--- config.mk ---
export PLATFORM = ihp-sg13g2
export DESIGN_NAME = cla_serial_adder
export DESIGN_NICKNAME = d
export VERILOG_FILES = /design/src/rtl/cla_serial_adder.sv
export SDC_FILE = /design/constraint.sdc
export NUM_CORES = 1
export LEC_CHECK = 0
export BUFFER_PORTS_ARGS = -buffer_cell sg13g2_buf_2
export CAP_MARGIN = 20
export CORE_AREA = 18 18 158 161
export CTS_CLUSTER_SIZE = 6
export DETAILED_ROUTE_END_ITERATION = 7
export DIE_AREA = 0 0 176 179
export GPL_ROUTABILITY_DRIVEN = 0
export PLACE_DENSITY = 0.9
export SYNTH_ARGS = -nofsm -noshare
export SYNTH_HDL_FRONTEND = slang
export SYNTH_SLANG_ARGS = --single-unit
--- constraint.sdc ---
create_clock -name clk -period 3.5 [get_ports clk]
set_clock_uncertainty 0.15 [all_clocks]
set_input_delay 0.175 -clock clk [delete_from_list [all_inputs] [get_ports clk]]
set_output_delay 0.175 -clock clk [all_outputs]
set_load 0.02 [all_outputs]
--- src/rtl/cla_serial_adder.sv ---
// Multi-cycle wide adder: resolves one CHUNK-bit slice per clock with a
// parallel-prefix carry network and accumulates word-level group G/P.
module cla_serial_adder #(
  parameter int WIDTH = 32,
  parameter int CHUNK = 8
) (
  input  logic             clk,
  input  logic             rst,
  input  logic             start,
  input  logic [WIDTH-1:0] a,
  input  logic [WIDTH-1:0] b,
  input  logic             c_in,
  output logic             busy,
  output logic             done,
  output logic [WIDTH-1:0] sum,
  output logic             c_out,
  output logic             ovf,
  output logic             g_grp,
  output logic             p_grp
);

  localparam int NCH   = WIDTH / CHUNK;
  localparam int IDX_W = (NCH > 1) ? $clog2(NCH) : 1;
  localparam int LVLS  = $clog2(CHUNK);

  typedef enum logic [1:0] {IDLE, BUSY, DONE} state_t;

  state_t           state, state_nxt;
  logic [WIDTH-1:0] a_reg, b_reg, sum_acc, sum_nxt;
  logic             cin_reg, carry_reg, g_acc, p_acc;
  logic [IDX_W-1:0] idx;
  logic [CHUNK-1:0] a_sl, b_sl, g_bit, p_bit, g_pre, p_pre, carries, sl_sum;
  logic             sl_cout, g_acc_nxt, p_acc_nxt;
  logic             accept, last;

  function automatic logic signed_ovf(input logic sa, input logic sb, input logic ss);
    return (sa == sb) && (ss != sa);
  endfunction

  assign accept = start && ((state == IDLE) || (state == DONE));
  assign last   = (idx == IDX_W'(NCH - 1));

  always_ff @(posedge clk or posedge rst) begin
    if (rst) state <= IDLE;
    else     state <= state_nxt;
  end

  always_comb begin
    state_nxt = state;
    case (state)
      IDLE:    if (start) state_nxt = BUSY;
      BUSY:    if (last)  state_nxt = DONE;
      DONE:    state_nxt = start ? BUSY : IDLE;
      default: state_nxt = IDLE;
    endcase
  end

  always_comb begin
    busy = (state == BUSY);
    done = (state == DONE);
  end

  // Slice stage: Kogge-Stone prefix over the current slice, seeded by carry_reg.
  always_comb begin
    logic [CHUNK-1:0] g_tmp, p_tmp;
    a_sl  = a_reg[idx*CHUNK +: CHUNK];
    b_sl  = b_reg[idx*CHUNK +: CHUNK];
    g_bit = a_sl & b_sl;
    p_bit = a_sl ^ b_sl;
    g_pre = g_bit;
    p_pre = p_bit;
    g_tmp = g_bit;
    p_tmp = p_bit;
    for (int l = 0; l < LVLS; l++) begin
      g_tmp = g_pre;
      p_tmp = p_pre;
      for (int i = 0; i < CHUNK; i++) begin
        if (i >= (1 << l)) begin
          g_tmp[i] = g_pre[i] | (p_pre[i] & g_pre[i - (1 << l)]);
          p_tmp[i] = p_pre[i] & p_pre[i - (1 << l)];
        end
      end
      g_pre = g_tmp;
      p_pre = p_tmp;
    end
    carries[0] = carry_reg;
    for (int i = 1; i < CHUNK; i++)
      carries[i] = g_pre[i-1] | (p_pre[i-1] & carry_reg);
    sl_sum    = p_bit ^ carries;
    sl_cout   = g_pre[CHUNK-1] | (p_pre[CHUNK-1] & carry_reg);
    g_acc_nxt = g_pre[CHUNK-1] | (p_pre[CHUNK-1] & g_acc);
    p_acc_nxt = p_pre[CHUNK-1] & p_acc;
    sum_nxt   = sum_acc;
    sum_nxt[idx*CHUNK +: CHUNK] = sl_sum;
  end

  // Register stage: operand capture, slice carry chaining, result load on BUSY->DONE.
  always_ff @(posedge clk or posedge rst) begin
    if (rst) begin
      a_reg     <= '0;
      b_reg     <= '0;
      cin_reg   <= 1'b0;
      carry_reg <= 1'b0;
      idx       <= '0;
      g_acc     <= 1'b0;
      p_acc     <= 1'b0;
      sum_acc   <= '0;
      sum       <= '0;
      c_out     <= 1'b0;
      ovf       <= 1'b0;
      g_grp     <= 1'b0;
      p_grp     <= 1'b0;
    end else if (accept) begin
      a_reg     <= a;
      b_reg     <= b;
      cin_reg   <= c_in;
      carry_reg <= c_in;
      idx       <= '0;
      g_acc     <= 1'b0;
      p_acc     <= 1'b1;
      sum_acc   <= '0;
    end else if (state == BUSY) begin
      sum_acc   <= sum_nxt;
      carry_reg <= sl_cout;
      g_acc     <= g_acc_nxt;
      p_acc     <= p_acc_nxt;
      if (last) begin
        sum   <= sum_nxt;
        c_out <= sl_cout;
        ovf   <= signed_ovf(a_reg[WIDTH-1], b_reg[WIDTH-1], sum_nxt[WIDTH-1]);
        g_grp <= g_acc_nxt;
        p_grp <= p_acc_nxt;
      end else begin
        idx <= idx + 1'b1;
      end
    end
  end

endmodule

Word level (Yosys, flattened, before mapping):

Cells that the tools add are included.

* register bits after elaboration: 139
* bits in latches: 0
* bits in writable memories: 0
* ROM bits: 0
* bits of input ports: 68
* output and inout port bits: 38
* logic and storage cells: 125
* memories: 0

* add/subtract/negate cells: 2
* multiply operators: 0
* div/mod/pow operators: 0
* magnitude comparators: 0
* eq/ne operators: 8
* shifts and indexed selects: 4
* multiplexer cells: 16
* bitwise operators: 74
* reductions and logical operators: 8

Operators with widths (count)
* 32-bit 2-to-1 mux: 2
* 32-bit by 6-bit variable part select with 8-bit output: 2
* 1-bit AND: 44
* 5-bit negation with 34-bit output: 1
* 8-bit by 34-bit variable shift with 32-bit output (first input constant): 1
* 8-bit by 34-bit variable part select with 32-bit output: 1
* 32-bit bitwise mux: 1
* 1-bit bitwise OR: 26
* 8-bit bitwise XOR: 2
* 2-bit 2-to-1 mux: 5
* 8-bit AND: 1
* 1-bit 2-to-1 mux: 7
* 2-bit case mux with 3 select lines: 1
* 2-bit == test (second input constant): 2
* 2-bit inequality test (second input constant): 2
* 2-bit AND reduction: 2
* 3-bit AND reduction: 1
* 2-bit by 1-bit adder with 2-bit output (second input constant): 1
* 2-bit by 1-bit == test with 1-bit output (second input constant): 1
* 1-bit logical AND: 2
* 2-bit zero test: 1
* 2-bit by 1-bit inequality test with 1-bit output (second input constant): 1
* 2-bit nonzero test: 1
* 1-bit == test: 1
* other kinds (3): 3

Logic depth before layout (Yosys ltp):

Gate-level depths: netlist (run 1).

* depth after elaboration: 13
* mapped depth: 10
* gate-level depth less buffers: 7

Least setup slack after synthesis (run 1):

OpenSTA, ideal clock, no wires.

* path type: register to register
* start: register idx[0]
* end: register sum_acc[15]
* library setup time: 122 ps
* data arrival time: 1385 ps
* data required time: 3228 ps
* path slack: 1842 ps
* stages on the path, launching flop included: 10
* buffers on the path: 2
* clock period less this slack: 1658 ps
* path through: dfrbpq_1 -> buf_16 -> buf_16 -> mux4_1 -> a22oi_1 -> nand3_1 -> o21ai_1 -> o21ai_1 -> xnor2_1 -> mux2_1

* cells in the longest elaborated chain, start to end: 13
* elaborated cells on any way between the ends: 67
* those cells by class: add/sub (1); shift (4); mux (3); bitwise (59)

Ends and longest elaborated chain
* start, declared: RTL line 31 `logic [IDX_W-1:0] idx;`
* start signal, assigned: RTL line 134 `idx <= idx + 1'b1;`
* 32-bit by 6-bit variable part select with 8-bit output, on equally long branches: RTL line 66, 67
* 8-bit bitwise XOR / 8-bit AND (equally long branches): RTL line 69, 68
* 1-bit AND, on equally long branches: RTL line 79, 80
* 1-bit bitwise OR / 1-bit AND (equally long branches): RTL line 79 `g_tmp[i] = g_pre[i] | (p_pre[i] & g_pre[i - (1 << l)]);`
* 1-bit AND / 1-bit bitwise OR (equally long branches): RTL line 79
* 1-bit bitwise OR / 1-bit AND (equally long branches): RTL line 79
* 1-bit bitwise OR: RTL line 79
* 1-bit bitwise OR: RTL line 88 `carries[i] = g_pre[i-1] | (p_pre[i-1] & carry_reg);`
* 8-bit bitwise XOR: RTL line 89 `sl_sum = p_bit ^ carries;`
* 8-bit by 34-bit variable part select with 32-bit output: RTL line 94 `sum_nxt[idx*CHUNK +: CHUNK] = sl_sum;`
* 32-bit bitwise mux (*): RTL line 94
* 32-bit 2-to-1 mux (*): RTL line 122 `end else if (state == BUSY) begin`
* 32-bit 2-to-1 mux (*): RTL line 113 `end else if (accept) begin`
* end signal, assigned: RTL line 123 `sum_acc <= sum_nxt;`
* end, declared: RTL line 29 `logic [WIDTH-1:0] a_reg, b_reg, sum_acc, sum_nxt;`

Mark *: on every way between the ends. The rest lies on a longest branch, timed or not. The select of a mux whose other input is x is not followed.
A chain may end at the register's enable or synchronous reset.

Worst setup path after layout (run 1):

* start: register idx[0]
* end: register sum[27]

* cells in the longest elaborated chain, start to end: 11
* elaborated cells on any way between the ends: 67
* those cells by class: add/sub (1); eq/ne (1); shift (4); mux (1); bitwise (59); reduce/logical (1)

Ends and longest elaborated chain
* 32-bit by 6-bit variable part select with 8-bit output, on equally long branches: RTL line 66, 67
* 8-bit bitwise XOR / 8-bit AND (equally long branches): RTL line 69, 68
* 1-bit AND, on equally long branches: RTL line 79, 80
* 1-bit bitwise OR / 1-bit AND (equally long branches): RTL line 79
* 1-bit AND / 1-bit bitwise OR (equally long branches): RTL line 79
* 1-bit bitwise OR / 1-bit AND (equally long branches): RTL line 79
* 1-bit bitwise OR: RTL line 79
* 1-bit bitwise OR: RTL line 88
* 8-bit bitwise XOR: RTL line 89
* 8-bit by 34-bit variable part select with 32-bit output: RTL line 94
* 32-bit bitwise mux: RTL line 94
* end signal, assigned: RTL line 128 `sum <= sum_nxt;`
* end, declared: RTL line 15 `output logic [WIDTH-1:0] sum,`

Parallel ways exist; a longest one is shown, timed or not.

==> results by group, run 1 <==
Clock tree
  • TritonCTS clock tree: done
  • H-tree depth: 5
  • Clock Latency Late Sink: about 0.37 ns
  • Worst-path clk slew: about 0.030 ns
  • CTS Buf Count: about 50
  • Post-CTS setup buffer count: 0
  • Root Buffer: buf_8
  • Clock sink count: about 130
  • Clk buf depth: 3

Setup path
  • Crit path DAT: 2.47 ns
  • CP required: around 3.6 ns
  • CP max FO: 8
  • Critical path class: flop to flop
  • Crit path launch type: flop
  • CP Capture Type: flop
  • Worst path bufs/invs: 1
  • Delay-heaviest family, CP: compound AO/OA/AOI/OAI gates
  • CP max stage delay: around 0.40 ns
  • Worst Reg-to-Reg Cells: 8
  • Worst-path cell with the longest stage delay: mux4_1
  • CP startpoint: idx[0]$_DFFE_PP0P_
  • R2r endpoint: sum[27]$_DFFE_PP0P_
  • Reg-to-reg setup timing slack: roughly 1.1 ns
  • Cell Chain, Critical Path: buf_1, mux4_1, a21oi_1, o21ai_1, a22oi_1, xnor2_1, nor2_1, a21o_1
  • Critical R2R Launch: idx[0]$_DFFE_PP0P_

Timing
  • Setup TNS: 0 ns
  • Slew Limit Fails: 0
  • Max-fanout violation count: 1
  • Final Hold Viols: 0
  • Min Tclk post-route: 2.38 ns
  • Worst slew pin tran: around 0.36 ns
  • Final period utilization: 0.679
  • RSZ-0062 raised after global routing: no
  • Final setup vio count: 0
  • Worst slew margin: 0.856
  • Peak Freq: approximately 0.42 GHz

Synthesis
  • Cells after Synth: between 400 and 500
  • Main synth FF type: dfrbpq_1
  • Largest family of logic cells by synthesized area: multiplexers
  • Mapped cell area: approximately 0.011 mm²
  • Yosys top cell by area: dfrbpq_1
  • Compound-Gate Fraction of Synth Area: 0.0497
  • Post-synthesis xor/xnor area fraction: 0.0220
  • Yosys top cell area share: 0.607
  • Syn_nets: 499
  • Synth area leaders: dfrbpq_1, mux2_1, mux4_1
  • Synthesized area per cell: ~25 µm²
  • Sequential share of the synthesized area: 0.607
  • YS warnings: 1
  • Mux cell area share after synthesis: 0.222
  • Simple-gate portion of the synthesized area: 0.0661
  • Count leader, synth: dfrbpq_1
  • Post-synthesis cell type count: 27
  • Synth cell count leaders: dfrbpq_1, mux2_1, o21ai_1
  • Seq cells post-synth: 131

Cells and area
  • # diodes: 0
  • Share of cells above drive strength 1: 0.229
  • FILL cells: 699
  • Area Growth Syn to Fin: 34.4%
  • Layout net count: 744

Global route
  • Wire length of the first global-routing pass: between 30000 and 40000 µm
  • Largest net degree at the start of global routing: 17
  • Vias in the first global route: 4686
  • GRT Util Overall: 0.103
  • Initial antenna violation count: 0
  • Total overflow reported by the global router: 0

Detailed routing
  • Drt total wl: 23600 µm
  • Pre-antenna DRT Iters: 4
  • Initial DRC Count: 302
  • DRC violations left: 0
  • Detailed-route via count: approximately 4400
  • WL per Instance: 34.9 µm
  • Vias per cell: around 6.6
  • Antenna Nets Post-Route: 0

Floorplan
  • Die height: ~180 µm
  • Die area: ~0.032 mm²
  • Site row count: 37
  • Well Taps: 0
  • IO Count: 106
  • Starting Density: 0.541
  • Chip Width: ~180 µm
  • Core ar.: between 0.015 and 0.02 mm²

Status
  • Violated checks: fanout limit
  • Status: complete, but fails checks

Placement
  • Hpwl dp: 15000 µm
  • IO buf count: roughly 110

Run
  • Max Cap Viol: 0

Hold path
  • Worst hold path class: input port to async pin
## layer usage
| metal | wire length, µm | track usage | share of wire |
|---|---|---|---|
| Metal5 | 16 | 0 | 0.00068 |
| Metal3 | 9240 | 0.141 | 0.39 |
| Metal2 | 12900 | 0.279 | 0.55 |
| Metal4 | 1470 | 0.0104 | 0.062 |
## worst register-to-register path, stage by stage, from the launching register on
cell and delay, ns:
dfrbpq_1 0.39, buf_1 0.38, mux4_1 0.40, a21oi_1 0.19, o21ai_1 0.12, a22oi_1 0.15
xnor2_1 0.27, nor2_1 0.09, a21o_1 0.11
## cell usage in the layout, fill, tap and decap left out, drive strengths merged, types with 3 or more instances in the layout
cell / n
a21o: 5
a21oi: 6
a22oi: 7
and2: 11
buf: 203
dfrbpq: 131
dlygate4sd3: 67
inv: 15
mux2: 96
mux4: 16
nand2: 10
nand2b: 6
nand3: 24
nor2: 12
nor2b: 4
o21ai: 35
or2: 5
xnor2: 13
xor2: 3
## timing repair
action | 4_1_cts | 5_1_grt
gates resized for setup | 0 | 0
endpoints found under the hold margin | 68 | 0
hold buffers | 67 | 0
## kinds of logic after synthesis
kind of cell    count (synthesis)
flops                         131
mux                           112
simple gates                   79
compound gates                 54
buf+inv                        39
xor+xnor                       16
## stage by stage
stage | setup slack [ns] | instance area, µm² | hold WS, ns | instances | util
after CTS | 1.18 | 14200 | 0.0113 | 677 | 0.728
after floorplan | 0.728 | 10600 | 0.116 | 431 | -
after detailed placement | 1.25 | 11600 | 0.132 | 558 | 0.594
final | 1.12 | 14200 | 0.0232 | 677 | 0.728
after global routing | 1.02 | 14200 | 0.0263 | 677 | 0.728
after global placement | 1.35 | 11600 | 0.128 | 558 | 0.594
## final cells by class
| class | instances | area, µm² | area share |
|---|---|---|---|
| Clock buffer | 49 | 1500 | 0.106 |
| Inverter | 12 | 65.3 | 0.00460 |
| Clock inverter | 3 | 16.3 | 0.00115 |
| Sequential cell | 131 | 6420 | 0.451 |
| Multi-Input combinational cell | 261 | 3810 | 0.268 |
| Timing Repair Buffer | 221 | 2400 | 0.169 |
## worst max-delay path by stage
stage	to	slack, ns	depth (start not counted)
after CTS	sum[27]$_DFFE_PP0P_	1.18	8
after global placement	sum_acc[15]$_DFFE_PP0P_	1.35	8
final	sum[27]$_DFFE_PP0P_	1.12	8
after detailed placement	sum[27]$_DFFE_PP0P_	1.25	8
after global routing	g_acc$_DFFE_PP0P_	1.02	9
after floorplan	a_reg[0]$_DFFE_PP0P_	0.73	1
Power of run 1 is left out: the tool's default activity adds up to more than one toggle a clock period on the data nets, which glitch-free logic cannot reach.
==> run 2: changes to the inputs <==
CORE_AREA = 18 18 165 168   (was 18 18 158 161)
DIE_AREA = 0 0 183 186   (was 0 0 176 179)
PLACE_DENSITY = 0.87   (was 0.9)
clock period = 2 ns   (was 3.5 ns; I/O delays follow)
==> results by group, run 2 (synthesized netlist as in run 1, its figures left out) <==
Clock tree
  • H-tree depth: 5 (unchanged)
  • Root Buffer: buf_8
  • Clk buf depth: 3 (unchanged)
  • Clock Latency Late Sink: 0.37 ns (about the same)
  • Worst-path clk slew: 0.02 ns (about the same)
  • Clock sink count: 131 (unchanged)
  • TritonCTS clock tree: done
  • CTS Buf Count: 49 (unchanged)

Cells and area
  • Share of cells above drive strength 1: 0.238 (+0.00949)
  • Layout net count: 759 (+2.0%)
  • Commonest cells after routing, fill and taps aside: dfrbpq_1, buf_2, mux2_1, dlygate4sd3_1, buf_1
  • Finished Layout Cells: 692 (+2.2%)
  • Area Growth Syn to Fin: 36.0%
  • Sequential Area: 0.00642 mm² (about the same)
  • FILL cells: 893 (+28%)
  • Multi-input logic area: 0.00381 mm² (unchanged)
  • # diodes: 0 (unchanged)
  • Commonest non-fill, non-tap cell in the layout: dfrbpq_1

Global route
  • Total overflow reported by the global router: 0 (unchanged)
  • Initial antenna violation count: 0 (unchanged)
  • Wire length of the first global-routing pass: 34900 µm (-1.9%)
  • GRT Util Overall: 0.0922 (-0.0108)
  • Vias in the first global route: 4601 (-1.8%)
  • Largest net degree at the start of global routing: 17 (unchanged)

Timing
  • Final period utilization: 0.947 (+0.268)
  • Worst slew pin tran: 0.386 ns (+0.0264 ns)
  • Slew Limit Fails: 0 (unchanged)
  • RSZ-0062 raised after global routing: no
  • Final setup vio count: 0 (unchanged)
  • Min Tclk post-route: 1.89 ns (-0.482 ns)
  • Peak Freq: 0.528 GHz (+25%)
  • Hold WS: 0.140 ns (+0.117 ns)
  • Worst slew margin: 0.846 (-0.0105)
  • Max-fanout violation count: 1 (unchanged)
  • Final Hold Viols: 0 (unchanged)
  • Setup TNS: 0 ns (unchanged)

Detailed routing
  • Detailed-route via count: 4459 (+0.22%)
  • DRC violations left: 0 (unchanged)
  • Post-route Metal2 wirelength: 12800 µm (-0.98%)
  • Metal4 WL: 933 µm (-37%)
  • Vias per cell: 6.44 (-1.9%)
  • Antenna Nets Post-Route: 0 (unchanged)
  • WL per Instance: 33.5 µm (-4.0%)
  • Initial DRC Count: 265 (-12%)
  • Drt total wl: 23200 µm (-1.8%)
  • Metal3 wire len: 9490 µm (+2.7%)
  • Pre-antenna DRT Iters: 6 (+2)

Floorplan
  • Starting Density: 0.490 (-0.0513)
  • Die area: 0.0340 mm² (+8.0%)
  • Chip Width: 183 µm (+4.0%)
  • Well Taps: 0 (unchanged)
  • Core ar.: 0.0216 mm² (+10%)
  • Site row count: 39 (+5.4%)
  • Die height: 186 µm (+3.9%)
  • IO Count: 106 (unchanged)

Setup path
  • CP required: 2.09 ns (-1.50 ns)
  • Crit path launch type: flop
  • CP max FO: 8 (unchanged)
  • CP Capture Type: flop
  • Crit path DAT: 1.98 ns (-0.49 ns)
  • Critical path class: flop to flop

Status
  • Status: complete, but fails checks
  • Violated checks: fanout limit

Run
  • Max Cap Viol: 0 (unchanged)

Placement
  • Hpwl dp: 15700 µm (+4.4%)
  • IO buf count: 105 (unchanged)
  • Placed Instances: 563 (+0.90%)

Hold path
  • Worst hold path class: flop to flop
-- run 2: critical path, cell delays in order, from the launching register on --
cell      delay, ns
dfrbpq_1       0.21
buf_8          0.12
mux4_1         0.29
a22oi_1        0.18
nand3_1        0.16
o21ai_1        0.13
buf_2          0.11
o21ai_1        0.08
xnor2_1        0.12
buf_2          0.10
mux2_1         0.11
-- run 2: per-stage QoR --
step                 util  worst slack [ns]  area [µm²]
finish              0.666             0.107       14400
global route        0.666           0.00238       14400
CTS                 0.662            0.0312       14300
detailed placement  0.541            0.0277       11700
global placement    0.541             0.213       11700
floorplan               -             0.342       10600
-- run 2: layout make-up --
| type | count | share of cell area |
|---|---|---|
| repair buffers | 236 | 0.178 |
| clock buffers | 49 | 0.105 |
| multi-input cells | 261 | 0.265 |
| clock inverters | 3 | 0.00114 |
| inverters | 12 | 0.00467 |
| flip-flops and latches | 131 | 0.446 |
-- run 2: path summary, 6_finish.rpt --
check,start,to,slack [ns],cells past startpoint
setup / recovery,idx[0]$_DFFE_PP0P_,sum_acc[22]$_DFFE_PP0P_,0.11,10
hold / removal,sum_acc[18]$_DFFE_PP0P_,sum_acc[18]$_DFFE_PP0P_,0.14,2
setup reg to reg,idx[0]$_DFFE_PP0P_,sum_acc[22]$_DFFE_PP0P_,0.11,10
hold reg to reg,sum_acc[18]$_DFFE_PP0P_,sum_acc[18]$_DFFE_PP0P_,0.14,2
max in group asynchronous,rst,b_reg[4]$_DFFE_PP0P_,0.81,6
min in group asynchronous,rst,sum_acc[1]$_DFFE_PP0P_,0.20,3
-- run 2: metal layers --
metal	part of all wire	global-route usage	vias to the layer above
Metal1	-	-	2185
Metal5	0	0	-
Metal4	0.040	0.00296	0
Metal2	0.55	0.248	2129
Metal3	0.41	0.133	145
-- run 2: repair_timing --
item | 4_1_cts | 5_1_grt
setup endpoints to repair | 1 | 18
hold buffers | 67 | 0
endpoints found under the hold margin | 69 | 0
pin swaps | 0 | 9
resized for setup | 1 | 3
setup buffers | 0 | 10
Power of run 2 is left out for the same reason.
==> run 3: changes to the inputs <==
REMOVE_ABC_BUFFERS = 1   (was not set)
==> results by group, run 3 (synthesized netlist as in run 1, its figures left out) <==
Setup path
  • CP max FO: 8 (unchanged)
  • Critical path class: flop to flop
  • CP Capture Type: flop
  • R2r endpoint: g_acc$_DFFE_PP0P_
  • Critical R2R Launch: idx[0]$_DFFE_PP0P_
  • Worst Reg-to-Reg Cells: 9 (-1)
  • CP required: 2.07 ns (-0.02 ns)
  • Instance count on the critical path: 9 (-1)
  • Crit path launch type: flop
  • Worst-path cell with the longest stage delay: mux4_1
  • Crit path DAT: 1.95 ns (-0.03 ns)
  • Cell Chain, Critical Path: buf_8, buf_4, mux4_1, xnor2_1, nor4_1, and2_2, nand2b_1, nand3_1, o21ai_1
  • Worst setup path end: g_acc$_DFFE_PP0P_
  • CP startpoint: idx[0]$_DFFE_PP0P_
  • CP max stage delay: 0.29 ns (about the same)
  • Delay-heaviest family, CP: simple AND/OR/NAND/NOR gates
  • Reg-to-reg setup timing slack: 0.13 ns (+0.02 ns)
  • Worst path bufs/invs: 2 (-1)

Cells and area
  • Share of cells above drive strength 1: 0.246 (+0.00753)
  • Design area: 0.0143 mm² (-0.48%)
  • # diodes: 0 (unchanged)
  • FILL cells: 886 (-0.78%)
  • Fin util: 0.663 (-0.00319)
  • Area Growth Syn to Fin: 35.3%
  • Commonest cells after routing, fill and taps aside: dfrbpq_1, buf_2, mux2_1, dlygate4sd3_1, buf_1
  • Layout net count: 750 (-1.2%)
  • Commonest non-fill, non-tap cell in the layout: dfrbpq_1

Placement
  • IO buf count: 105 (unchanged)
  • Placed cell areas: 0.0117 mm² (+0.22%)
  • Hpwl dp: 15200 µm (-3.3%)

Detailed routing
  • Detailed-route via count: 4290 (-3.8%)
  • Vias per cell: 6.28 (-2.5%)
  • Pre-antenna DRT Iters: 4 (-2)
  • Drt total wl: 22100 µm (-4.9%)
  • DRC violations left: 0 (unchanged)
  • Initial DRC Count: 264 (-0.38%)
  • Antenna Nets Post-Route: 0 (unchanged)
  • WL per Instance: 32.3 µm (-3.6%)

Status
  • Violated checks: fanout limit
  • Status: complete, but fails checks

Timing
  • Worst slew margin: 0.820 (-0.0257)
  • RSZ-0062 raised after global routing: no
  • Worst slew pin tran: 0.451 ns (+0.0644 ns)
  • Final Hold Viols: 0 (unchanged)
  • Min Tclk post-route: 1.87 ns (-0.0215 ns)
  • Hold WS: 0.0283 ns (-0.112 ns)
  • Final period utilization: 0.936 (-0.0107)
  • Slew Limit Fails: 0 (unchanged)
  • Final setup vio count: 0 (unchanged)
  • Max-fanout violation count: 1 (unchanged)
  • Peak Freq: 0.534 GHz (+1.1%)

Hold path
  • Worst hold path depth: 3 (+1)
  • Worst hold path class: input port to flop

Global route
  • GRT Util Overall: 0.0880 (-0.00419)
  • Total overflow reported by the global router: 0 (unchanged)
  • Initial antenna violation count: 0 (unchanged)
  • Wire length of the first global-routing pass: 33400 µm (-4.3%)
  • Vias in the first global route: 4514 (-1.9%)
  • Largest net degree at the start of global routing: 17 (unchanged)

Floorplan
  • Starting Density: 0.490 (unchanged)
  • Well Taps: 0 (unchanged)
  • Die height: 186 µm (unchanged)
  • Chip Width: 183 µm (unchanged)
  • Core ar.: 0.0216 mm² (unchanged)
  • Site row count: 39 (unchanged)
  • IO Count: 106 (unchanged)
  • Die area: 0.0340 mm² (unchanged)

Clock tree
  • Clock Latency Late Sink: 0.36 ns (about the same)
  • Clock sink count: 131 (unchanged)
  • H-tree depth: 5 (unchanged)
  • Clk buf depth: 3 (unchanged)
  • TritonCTS clock tree: done
  • CTS Buf Count: 49 (unchanged)
  • Worst-path clk slew: 0.03 ns (about the same)
  • Root Buffer: buf_8

Run
  • Max Cap Viol: 0 (unchanged)
[run 3: changes by cell type in the layout (fill, tap and decap cells not counted), sizes merged]
cell	before	now
buf	218	210
dlygate4sd3	67	66
[run 3: per-layer routing]
layer   wire (µm)  share of wire  vias up  global-route usage
Metal5          0              0        -                   0
Metal4        500          0.023        0            0.000943
Metal3       8840           0.40       95               0.125
Metal2      12700           0.58     2015               0.241
Metal1          -              -     2180                   -
[run 3: worst min-delay path by stage]
stage | startpoint | end | slack (ns)
after floorplan | a[26] | a_reg[26]$_DFFE_PP0P_ | 0.08
after global placement | sum_acc[10]$_DFFE_PP0P_ | sum_acc[10]$_DFFE_PP0P_ | 0.13
after global routing | start | a_reg[26]$_DFFE_PP0P_ | 0.02
final | start | b_reg[23]$_DFFE_PP0P_ | 0.03
after detailed placement | sum_acc[21]$_DFFE_PP0P_ | sum_acc[21]$_DFFE_PP0P_ | 0.13
after CTS | start | a_reg[27]$_DFFE_PP0P_ | 0.02
[run 3: tightest hold or removal path: cells and delay by family]
kind,cells,cell delay [ns]
mux,1,0.17
simple gates,1,0.16
buf+inv,1,0.06
[run 3: timing repair]
action	4_1_cts	5_1_grt
hold endpoints to repair	66	0
endpoints found under the setup margin	0	5
setup buffers	0	1
hold buffers	66	0
resized for setup	0	3
[run 3: cell type report]
class | instances | area, µm² | share of cell area
multi-input cells | 261 | 3820 | 0.267
clock inverters | 3 | 16.3 | 0.00114
inverters | 12 | 65.3 | 0.00456
clock buffers | 49 | 1500 | 0.105
flip-flops and latches | 131 | 6420 | 0.448
repair buffers | 227 | 2490 | 0.174
[run 3: metrics by stage]
stage	setup WS, ns	setup TNS (ns)	std cells
finish	0.128	0	683
global route	0.0149	0	683
CTS	0.0957	0	682
detailed placement	0.132	0	564
global placement	0.227	0	563
floorplan	-0.976	-145.91	404
Power of run 3 is left out for the same reason.
